$ cat config.mk
export PLATFORM = asap7
export DESIGN_NAME = toggle_cover_tracker
export DESIGN_NICKNAME = d
export VERILOG_FILES = /design/src/rtl/toggle_cov_pkg.sv /design/src/rtl/toggle_bit_cell.sv /design/src/rtl/toggle_cover_tracker.sv
export SDC_FILE = /design/constraint.sdc
export NUM_CORES = 1
export LEC_CHECK = 0
export BUFFER_PORTS_ARGS = -buffer_cell BUFx2_ASAP7_75t_R
export CAP_MARGIN = 20
export CORE_ASPECT_RATIO = 1.5
export CORE_MARGIN = 1.5
export CORE_UTILIZATION = 64
export CORNER = WC
export DETAILED_ROUTE_END_ITERATION = 10
export MAX_ROUTING_LAYER = M5
export PLACE_DENSITY = 0.85
export SLEW_MARGIN = 20
export SYNTH_ARGS = -nofsm -noshare
export SYNTH_HDL_FRONTEND = slang
export SYNTH_SLANG_ARGS = --single-unit
$ cat constraint.sdc
# times in ps, capacitances in fF
create_clock -name clock -period 2130 [get_ports clock]
set_input_delay 426 -clock clock [delete_from_list [all_inputs] [get_ports clock]]
set_output_delay 426 -clock clock [all_outputs]
set_load 2 [all_outputs]
$ cat src/rtl/toggle_cov_pkg.sv
// Shared types and helpers for the toggle coverage tracker.
package toggle_cov_pkg;

  // Controller states for the tracker.
  typedef enum logic [1:0] {
    IDLE   = 2'd0,
    PRIME  = 2'd1,
    ACTIVE = 2'd2,
    CLEAR  = 2'd3
  } state_e;

  // Widest vector the popcount helper accepts; callers zero-pad into it.
  localparam int POP_MAX = 256;

  // Width needed to hold a count from 0 up to and including width.
  function automatic int cnt_width(input int width);
    return $clog2(width + 1);
  endfunction

  // Number of set bits in a zero-padded vector.
  function automatic int popcount(input logic [POP_MAX-1:0] vec);
    int n;
    n = 0;
    for (int i = 0; i < POP_MAX; i++) begin
      n += int'(vec[i]);
    end
    return n;
  endfunction

endpackage

$ cat src/rtl/toggle_bit_cell.sv
// One bit of toggle history: last value, rise/fall seen, and whether the
// full toggle has already been counted.
module toggle_bit_cell #(
  parameter bit ONCE = 1'b1
) (
  input  logic clock,
  input  logic reset,
  input  logic sample,
  input  logic detect,
  input  logic clear,
  input  logic sig_bit,
  output logic pulse,
  output logic newly_done
);

  logic prev_q, prev_d;
  logic rose_q, rose_d;
  logic fell_q, fell_d;
  logic done_q, done_d;
  logic pulse_q;
  logic riseNow, fallNow, blocked, roseAcc, fellAcc, complete;

  // Work out this cycle's edges and the resulting rise/fall/done history.
  always_comb begin
    riseNow  = detect & ~prev_q & sig_bit;
    fallNow  = detect & prev_q & ~sig_bit;
    blocked  = ONCE & done_q;
    roseAcc  = rose_q | riseNow;
    fellAcc  = fell_q | fallNow;
    complete = detect & ~blocked & roseAcc & fellAcc;

    prev_d = (sample | detect) ? sig_bit : prev_q;
    rose_d = rose_q;
    fell_d = fell_q;
    done_d = done_q;
    if (clear) begin
      rose_d = 1'b0;
      fell_d = 1'b0;
      done_d = 1'b0;
    end else if (detect && !blocked) begin
      if (complete && !ONCE) begin
        rose_d = 1'b0;
        fell_d = 1'b0;
      end else begin
        rose_d = roseAcc;
        fell_d = fellAcc;
      end
      if (complete) begin
        done_d = 1'b1;
      end
    end

    newly_done = complete & ~done_q;
  end

  // Register the history and the one-cycle completion pulse.
  always_ff @(posedge clock) begin
    if (!reset) begin
      prev_q  <= 1'b0;
      rose_q  <= 1'b0;
      fell_q  <= 1'b0;
      done_q  <= 1'b0;
      pulse_q <= 1'b0;
    end else begin
      prev_q  <= prev_d;
      rose_q  <= rose_d;
      fell_q  <= fell_d;
      done_q  <= done_d;
      pulse_q <= complete;
    end
  end

  assign pulse = pulse_q;

endmodule

$ cat src/rtl/toggle_cover_tracker.sv
// Toggle detector in front of a coverage sink: per-bit full-toggle pulses,
// a running count of covered bits, and a clear/acknowledge handshake.
module toggle_cover_tracker
  import toggle_cov_pkg::*;
#(
  parameter  int WIDTH = 17,
  parameter  int ONCE  = 1,
  localparam int CNT_W = cnt_width(WIDTH)
) (
  input  logic             clock,
  input  logic             reset,
  input  logic [WIDTH-1:0] sig,
  input  logic             en,
  input  logic             clear_req,
  output logic             clear_ack,
  output logic [WIDTH-1:0] valid,
  output logic [CNT_W-1:0] covered_cnt,
  output logic             all_covered
);

  state_e             state_q, state_d;
  logic               armed_q;
  logic               ack_q;
  logic [CNT_W-1:0]   cnt_q, cnt_d;
  logic               clearGo;
  logic               sampleStb, detectStb, clearStb;
  logic [WIDTH-1:0]   newlyDone;
  logic [POP_MAX-1:0] padded;

  // Decode the current state into per-bit strobes and pick the next state;
  // an accepted clear beats both enable and detection.
  always_comb begin
    clearGo   = clear_req & armed_q;
    state_d   = state_q;
    sampleStb = 1'b0;
    detectStb = 1'b0;
    clearStb  = 1'b0;
    case (state_q)
      IDLE: begin
        if (clearGo)  state_d = CLEAR;
        else if (en)  state_d = PRIME;
      end
      PRIME: begin
        sampleStb = 1'b1;
        if (clearGo)  state_d = CLEAR;
        else if (!en) state_d = IDLE;
        else          state_d = ACTIVE;
      end
      ACTIVE: begin
        if (clearGo)  state_d = CLEAR;
        else if (!en) state_d = IDLE;
        else          detectStb = 1'b1;
      end
      CLEAR: begin
        clearStb = 1'b1;
        state_d  = en ? PRIME : IDLE;
      end
      default: state_d = IDLE;
    endcase
  end

  // Add up the bits that completed their first toggle this cycle.
  always_comb begin
    padded             = '0;
    padded[WIDTH-1:0]  = newlyDone;
    if (clearStb) cnt_d = '0;
    else          cnt_d = cnt_q + CNT_W'(popcount(padded));
  end

  // Controller registers: state, clear re-arm, acknowledge pulse, counter.
  always_ff @(posedge clock) begin
    if (!reset) begin
      state_q <= IDLE;
      armed_q <= 1'b1;
      ack_q   <= 1'b0;
      cnt_q   <= '0;
    end else begin
      state_q <= state_d;
      if (clearGo)         armed_q <= 1'b0;
      else if (!clear_req) armed_q <= 1'b1;
      ack_q   <= clearStb;
      cnt_q   <= cnt_d;
    end
  end

  for (genvar i = 0; i < WIDTH; i++) begin : g_bit
    toggle_bit_cell #(
      .ONCE(ONCE != 0)
    ) u_cell (
      .clock     (clock),
      .reset     (reset),
      .sample    (sampleStb),
      .detect    (detectStb),
      .clear     (clearStb),
      .sig_bit   (sig[i]),
      .pulse     (valid[i]),
      .newly_done(newlyDone[i])
    );
  end

  assign clear_ack   = ack_q;
  assign covered_cnt = cnt_q;
  assign all_covered = (cnt_q == CNT_W'(WIDTH));

endmodule

==> qor.csv, run 1 <==
metric,value,unit
synth_commonest_cells,"94 x DFFHQNx1, 60 x INVx1, 54 x NAND2x1, 52 x OA21x2, 49 x BUFx2",
holdCritPathClass,flop to flop,
crit_required,2201,ps
period_share,70.0,%
clkLatencyLatePin,94,ps
ys.flop_type,DFFHQNx1,
drive_gt1_share,34.3,%
crit_fanout,33,
synthArstFlopShare,0,%
m3_usage,14.6,%
cellPowerDensity,1120,nW/um2
fin_area,67.4,um2
slew_headroom,25.7,%
cp-end-kind,flop,
yosys_warnings,1,
fillerInstances,530,
layout.nets,527,
use_m2,15.3,%
finalWirelength,964,um
worstMarginPinSlew,238,ps
start_kind,primary input,
cts.htree.levels,3,
root_buffer,BUFx4,
row_count,45,
placed_area,65.8,um2
timing.setup.tns,0,ps
grt_pass1_vias,3701,
avgRoutedWirePerCell,1.65,um
cts_tree,built,
worstPathArrival,1562,ps
io_buffers,44,
status,"complete, no violations",
fin_crit,1491,ps
diodes,0,
place.gp.congestion,0.561,
crit_type,primary input to flop,
grtUsageTotal,9.25,%
syn_nets,536,
syn_inst,502,
die_area,174,um2
grtUsagem4,2.09,%
wl_m3,493,um
cts_setup_buffers,0,
die_h,15.4,um
hold_violations,0,
core,99.7,um2
hpwl,718,um
syn2layout_area_growth,2.57,%
cap_violations,0,
cts_buffers,9,
multi_input_comb_area,29.7,um2
grt_max_degree,40,
grt-busiest-layer,M2,
routed-wl-m4,74,um
vias,3739,
seq_area,27.4,um2
postCtsHoldBufs,0,
start_util,65.9,%
synth_area,65.7,um2
ys_seq_elements,94,
cts_resized,0,
p_leak,857,nW
synth_area_leader_cell,DFFHQNx1,
postRouteAntennaNets,0,
grt_setup_unrepaired,false,
ios,45,
drc,0,
cts_buffer_depth,2,
finalSetupViolCount,0,
die_w,11.3,um
cts.sinks,94,
syn_avg_cell_area,0.131,um2
globalRouteOverflowTotal,0,
ir_worst_vdd,0.000319,V
synth_area_leaders,"DFFHQNx1 42%, OA21x2 8.1%, NAND2x1 7.2%",
path_clk_slew,39,ps
holdWs,79.7,ps
wl_m2,367,um
maxSlewViolCount,0,
post-route-util,67.6,%
grt_pass1_wl,1.63,mm
ys_seq_area_share,41.7,%
first_pass_iters,3,
fin_skew,6.24,ps
via_per_inst,6.38,
synth_top_area_share,41.7,%
synth_cell_type_count,25,
synth_most_common_cell,DFFHQNx1,
clock.fmax,671,MHz
drt_iter0_drc,116,
==> state kept, by name, summed over array words and instances (netlist names) <==
signal / cells
covered_cnt: 5
g_bit.u_cell.pulse: 17
clear_ack: 1
g_bit.u_cell.fell_q: 17
g_bit.u_cell.blocked: 17
state_q: 2
g_bit.u_cell.rose_q: 17
armed_q: 1
g_bit.u_cell.prev_q: 17
==> report_power, final <==
part           internal, mW  switching [mW]  leakage, nW  total (mW)
logic               0.00355         0.00434          588     0.00848
registers            0.0428         0.00154          242      0.0446
clock network        0.0104          0.0123         27.1      0.0227
==> per-layer routing <==
layer | vias to the layer above | part of all wire, %
M1 | 1530 | -
M2 | 2027 | 38
M3 | 157 | 51
M4 | 25 | 7.7
M5 | 0 | 2.9
M6 | 0 | 0
M7 | - | 0
==> through the flow <==
| stage | power, mW | setup WS, ps | instances |
|---|---|---|---|
| 2_1_floorplan | 0.0553 | 669 | 502 |
| 3_3_place_gp | 0.0545 | 575 | 572 |
| 3_5_place_dp | 0.0547 | 541 | 572 |
| 4_1_cts | 0.0759 | 642 | 586 |
| 5_1_grt | 0.0776 | 577 | 586 |
| 6_report | 0.0758 | 639 | 586 |
==> worst paths after layout <==
check	startpoint	endpoint	slack, ps	cells after the start
setup / recovery	en	covered_cnt[3]	639	20
hold / removal	g_bit[11].u_cell.fell_q	g_bit[11].u_cell.fell_q	80	1
setup reg to reg	state_q[0]	covered_cnt[3]	875	19
hold reg to reg	g_bit[11].u_cell.fell_q	g_bit[11].u_cell.fell_q	80	1
==> area by class of cell <==
| cell class | count | area share (%) |
|---|---|---|
| inverter | 61 | 3.98 |
| sequential | 94 | 40.7 |
| clock buffer | 14 | 2.36 |
| timing repair buffer | 46 | 4.98 |
| tap | 90 | 3.89 |
| multi-input combinational | 281 | 44.1 |
==> cells by family (layout without fill, tap and decap cells) <==
kind of cell | after synthesis | count (layout) | share of synthesized area, %
adders and majority gates | 14 | 14 | 4.24
DFF | 94 | 94 | 41.7
and+or+nand+nor | 140 | 140 | 18.7
xor gates and xnor gates | 10 | 10 | 2.44
AOI/OAI and AO/OA | 117 | 117 | 19.9
buffers and inverters | 127 | 121 | 13.0
==> critical path, cell delays in order <==
cell,delay [ps]
BUFx2,26
AND2x2,31
OA211x2,128
AND3x1,88
FAx1,91
INVx1,29
FAx1,87
INVx1,30
FAx1,58
INVx1,28
FAx1,87
INVx1,32
FAx1,93
INVx1,24
AND2x2,36
FAx1,57
FAx1,62
XNOR2x2,68
XNOR2x2,43
AND2x2,27
==> cell usage in the layout, fill, tap and decap left out, types with 2 or more instances in the layout <==
master / n
OR2x2: 3
BUFx2: 48
OAI21x1: 2
XNOR2x2: 7
AND3x1: 15
NOR2x1: 20
FAx1: 13
INVx1: 60
OA21x2: 52
AND2x2: 25
DFFHQNx1: 94
AOI21x1: 20
OAI22x1: 15
OR3x1: 21
BUFx4: 9
NAND2x1: 54
AO21x1: 9
XOR2x2: 3
OA211x2: 18
BUFx10: 2
No activity file was read; power rests on OpenSTA's default activity.
==> run 2, diff against run 1 <==
Settings changed: CORE_UTILIZATION 64 to 60, PLACE_DENSITY 0.85 to 0.81.
Clock period 2130 ps to 1520 ps, I/O delays scaled along.
==> run 2 against run 1 <==
Worst setup slack worse by 440 ps. Largest power group unchanged. Via count increased by 0.24%. Global-route usage fell by 0.34 points. Hold slack got worse by 0.98 ps. Register-to-register slack got worse by 570 ps. Die area rose by 5.1%.
==> qor.csv, run 2 (synthesis results as in run 1) <==
metric,value,unit
status,"complete, no violations",
die_w,11.5,um
die_h,15.8,um
switching_share,24.0,%
globalRouteOverflowTotal,0,
m3_usage,14.0,%
hpwl,740,um
cp-end-kind,flop,
core,108,um2
via_per_inst,6.31,
cts_buffers,9,
hold_violations,0,
cts.htree.levels,3,
maxSlewViolCount,0,
cts_setup_buffers,0,
crit_path_cell_trace,BUFx2 -> AND2x2 -> OA211x2 -> AND3x1 -> FAx1 -> INVx1 -> FAx1 -> INVx1 -> FAx1 -> INVx1 -> FAx1 -> INVx1 -> FAx1 -> INVx1 -> AND2x2 -> FAx1 -> FAx1 -> XNOR2x2 -> XNOR2x2 -> AND2x2,
postCtsHoldBufs,0,
first_pass_iters,2,
grt-busiest-layer,M2,
cts.sinks,94,
cellPowerDensity,1660,nW/um2
worstMarginPinSlew,232,ps
ios,45,
crit_fanout,19,
io_buffers,44,
postRouteAntennaNets,0,
diodes,0,
period_share,87.1,%
crit_slowest_cell,FAx1,
place_inst,578,
clkLatencyLatePin,95,ps
slew_headroom,27.4,%
holdCritPathClass,flop to flop,
fillerInstances,569,
crit_type,primary input to flop,
root_buffer,BUFx4,
crit_top_cell,FAx1,
ir_worst_vdd,0.000533,V
fin_skew,7.11,ps
total_power,0.114,mW
grt_pass1_vias,3680,
finalWirelength,985,um
syn2layout_area_growth,3.88,%
crit_path_max_incr_delay,101,ps
grt_setup_unrepaired,false,
start_util,60.7,%
seq_area,27.4,um2
p_int,0.0854,mW
avgRoutedWirePerCell,1.66,um
use_m2,14.7,%
grtUsageTotal,8.91,%
fin_crit,1324,ps
p_comb_share,10.2,%
path_clk_slew,42,ps
seqPwrFrac,54.8,%
vias,3748,
clkPwrFrac,35.0,%
drt_iter0_drc,80,
crit_required,1592,ps
cap_violations,0,
layout.nets,529,
drc,0,
final_cell_mix,"94 x DFFHQNx1, 60 x INVx1, 54 x NAND2x1, 52 x OA21x2, 48 x BUFx2",
place.gp.congestion,0.566,
p_switching,0.0273,mW
die_area,183,um2
grt_pass1_wl,1.64,mm
stdcell_count,594,
finalSetupViolCount,0,
start_kind,primary input,
cts_resized,0,
row_count,47,
cts_tree,built,
layout_commonest_cell,DFFHQNx1,
multi_input_comb_area,29.7,um2
p_leak,874,nW
grtUsagem4,2.30,%
timing.setup.tns,0,ps
grt_max_degree,40,
drive_gt1_share,34.8,%
worstPathArrival,1396,ps
clock.fmax,755,MHz
cts_buffer_depth,2,
-- run 2: cell types whose count changed in the layout (fill, tap and decap cells not counted) --
cell	before	now
INVx3	0	3
BUFx24	0	1
BUFx10	2	3
BUFx4f	1	0
-- run 2: final timing paths --
path	startpoint	to	slack [ps]	cells after the start
setup / recovery	en	covered_cnt[3]	196	20
hold / removal	g_bit[11].u_cell.fell_q	g_bit[11].u_cell.fell_q	79	1
setup reg to reg	state_q[0]	covered_cnt[3]	309	19
hold reg to reg	g_bit[11].u_cell.fell_q	g_bit[11].u_cell.fell_q	79	1
-- run 2: layer usage --
metal / wire [um] / share of wire (%)
M3: 492 / 50
M5: 34 / 3.5
M4: 67 / 6.8
M7: 0 / 0
M2: 390 / 40
M6: 0 / 0
-- run 2: cell type report --
cell class              count  area share (%)
clock buffers              13            2.88
inverters                  61            3.93
multi-input cells         281            43.6
flip-flops and latches     94            40.2
well taps                  94            4.02
repair buffers             48            5.13
clock inverters             3           0.320
-- run 2: metrics by stage --
step / hold slack, ps / cell area [um2] / util (%) / setup WS, ps
2_1_floorplan: 76.1 / 65.7 / - / 181
3_3_place_gp: 78.8 / 66.1 / 61.0 / 143
3_5_place_dp: 79.4 / 66.1 / 61.0 / 102
4_1_cts: 79.2 / 68.3 / 63.0 / 196
5_1_grt: 83.4 / 68.3 / 63.0 / 142
6_report: 78.8 / 68.3 / 63.0 / 196
-- run 2: worst max-delay path, delay by kind of cell --
kind	cells	cell delay [ps]
compound gates	1	87
xor+xnor	2	111
fa+ha+maj	7	546
simple gates	4	171
buf+inv	6	173
-- run 2: power by group through the flow --
stage / Combinational [mW] / Clock [mW] / Sequential, mW
finish: 0.0116 / 0.0397 / 0.0622
global route: 0.0122 / 0.0417 / 0.0624
CTS: 0.0117 / 0.0400 / 0.0623
detailed placement: 0.0116 / 0 / 0.0647
global placement: 0.0114 / 0 / 0.0647
floorplan: 0.0127 / 0 / 0.0644
==> run 3, diff against run 2 <==
Settings changed: CORE_UTILIZATION 60 to 64, PLACE_DENSITY 0.81 to 0.85, RECOVER_POWER set to 25.
Clock period 1520 ps to 1600 ps, I/O delays scaled along.
==> run 3 against run 2 <==
Sequential cell count is the same. Register-to-register slack improved by 45 ps. Non-clock buffer count decreased by 1. Clock-buffer cell count is the same. Largest power group unchanged.
==> qor.csv, run 3 (synthesis results as in run 1) <==
metric,value,unit
cts_resized,0,
final_cell_mix,"94 x DFFHQNx1, 60 x INVx1, 54 x NAND2x1, 52 x OA21x2, 47 x BUFx2",
start_kind,primary input,
core,99.7,um2
grt_max_degree,40,
wl_m3,481,um
cp-end-kind,flop,
multi_input_comb_area,29.7,um2
timing.setup.tns,0,ps
fin_skew,7.03,ps
syn2layout_area_growth,3.68,%
postCtsHoldBufs,0,
cts_buffers,9,
crit_slowest_cell,OA211x2,
grt_pass1_wl,1.63,mm
crit_top_cell,FAx1,
drc,0,
finalWirelength,970,um
crit_fanout,23,
die_w,11.3,um
seq_area,27.4,um2
holdCritPathClass,flop to flop,
cts_buffer_depth,2,
die_area,174,um2
crit_path_cell_trace,BUFx2 -> AND2x2 -> OA211x2 -> BUFx2 -> AND3x1 -> FAx1 -> INVx1 -> FAx1 -> INVx1 -> FAx1 -> INVx1 -> FAx1 -> INVx1 -> FAx1 -> INVx1 -> AND2x2 -> FAx1 -> FAx1 -> XNOR2x2 -> XNOR2x2 -> AND2x2,
post-route-util,68.3,%
postRouteAntennaNets,0,
p_leak,873,nW
place.gp.congestion,0.557,
layout_commonest_cell,DFFHQNx1,
worstPathArrival,1447,ps
row_count,45,
start_util,65.9,%
hold_violations,0,
crit_required,1672,ps
fillerInstances,529,
drive_gt1_share,34.7,%
via_per_inst,6.31,
root_buffer,BUFx4,
cellPowerDensity,1590,nW/um2
path_clk_slew,42,ps
ir_worst_vdd,0.000563,V
cts_setup_buffers,0,
stdcell_count,589,
grtUsageTotal,9.28,%
diodes,0,
cts_tree,built,
grt_pass1_vias,3697,
worstMarginPinSlew,303,ps
wl_m2,379,um
die_h,15.4,um
fin_crit,1375,ps
io_buffers,44,
period_share,85.9,%
avgRoutedWirePerCell,1.65,um
globalRouteOverflowTotal,0,
crit_path_max_incr_delay,103,ps
routed-wl-m4,77,um
vias,3714,
cts.htree.levels,3,
cts.sinks,94,
cap_violations,0,
maxSlewViolCount,0,
drt_iter0_drc,83,
layout.nets,528,
slew_headroom,5.40,%
hpwl,721,um
place_inst,573,
clock.fmax,727,MHz
total_power,0.109,mW
finalSetupViolCount,0,
crit_type,primary input to flop,
grt_setup_unrepaired,false,
ios,45,
status,"complete, no violations",
clkLatencyLatePin,96,ps
first_pass_iters,4,
## run 3: area by class of cell
class | count | area share (%)
Timing Repair Buffer | 47 | 5.03
Clock buffer | 13 | 2.97
Tap cell | 90 | 3.85
Multi-Input combinational cell | 281 | 43.7
Clock inverter | 3 | 0.321
Sequential cell | 94 | 40.2
Inverter | 61 | 3.94
## run 3: power breakdown
part | total [mW] | switching [mW] | internal (mW) | leakage [nW]
Clock | 0.0384 | 0.0183 | 0.0201 | 41.6
Combinational | 0.0110 | 0.00573 | 0.00473 | 590
Sequential | 0.0592 | 0.00204 | 0.0569 | 242
Total | 0.109 | 0.0260 | 0.0817 | 873
## run 3: stage by stage
| step | hold WS, ps | instance area (um2) | worst slack [ps] |
|---|---|---|---|
| final | 78.7 | 68.1 | 225 |
| after global routing | 81.0 | 68.1 | 181 |
| after detailed placement | 79.4 | 65.9 | 129 |
| after global placement | 78.6 | 65.9 | 160 |
| after floorplan | 76.1 | 65.7 | 245 |
| after CTS | 79.0 | 68.1 | 231 |
## run 3: critical path, delay by kind of cell
family          cells  cell delay [ps]
fa+ha+maj           7              493
buf+inv             7              256
simple gates        4              158
xor+xnor            2              111
compound gates      1              103
## run 3: final timing paths
check                           from                       to  slack (ps)  depth (start not counted)
max                               en           covered_cnt[3]         225                         21
max reg2reg               state_q[0]           covered_cnt[3]         354                         20
min          g_bit[11].u_cell.fell_q  g_bit[11].u_cell.fell_q          79                          1
min reg2reg  g_bit[11].u_cell.fell_q  g_bit[11].u_cell.fell_q          79                          1
## run 3: routing by layer
metal / vias up / track usage, % / share of wire [%]
M7: - / - / 0
M6: 0 / - / 0
M5: 0 / 2.58 / 3.2
M4: 31 / 2.44 / 7.9
M3: 174 / 14.1 / 50
M2: 1975 / 15.7 / 39
M1: 1534 / - / -
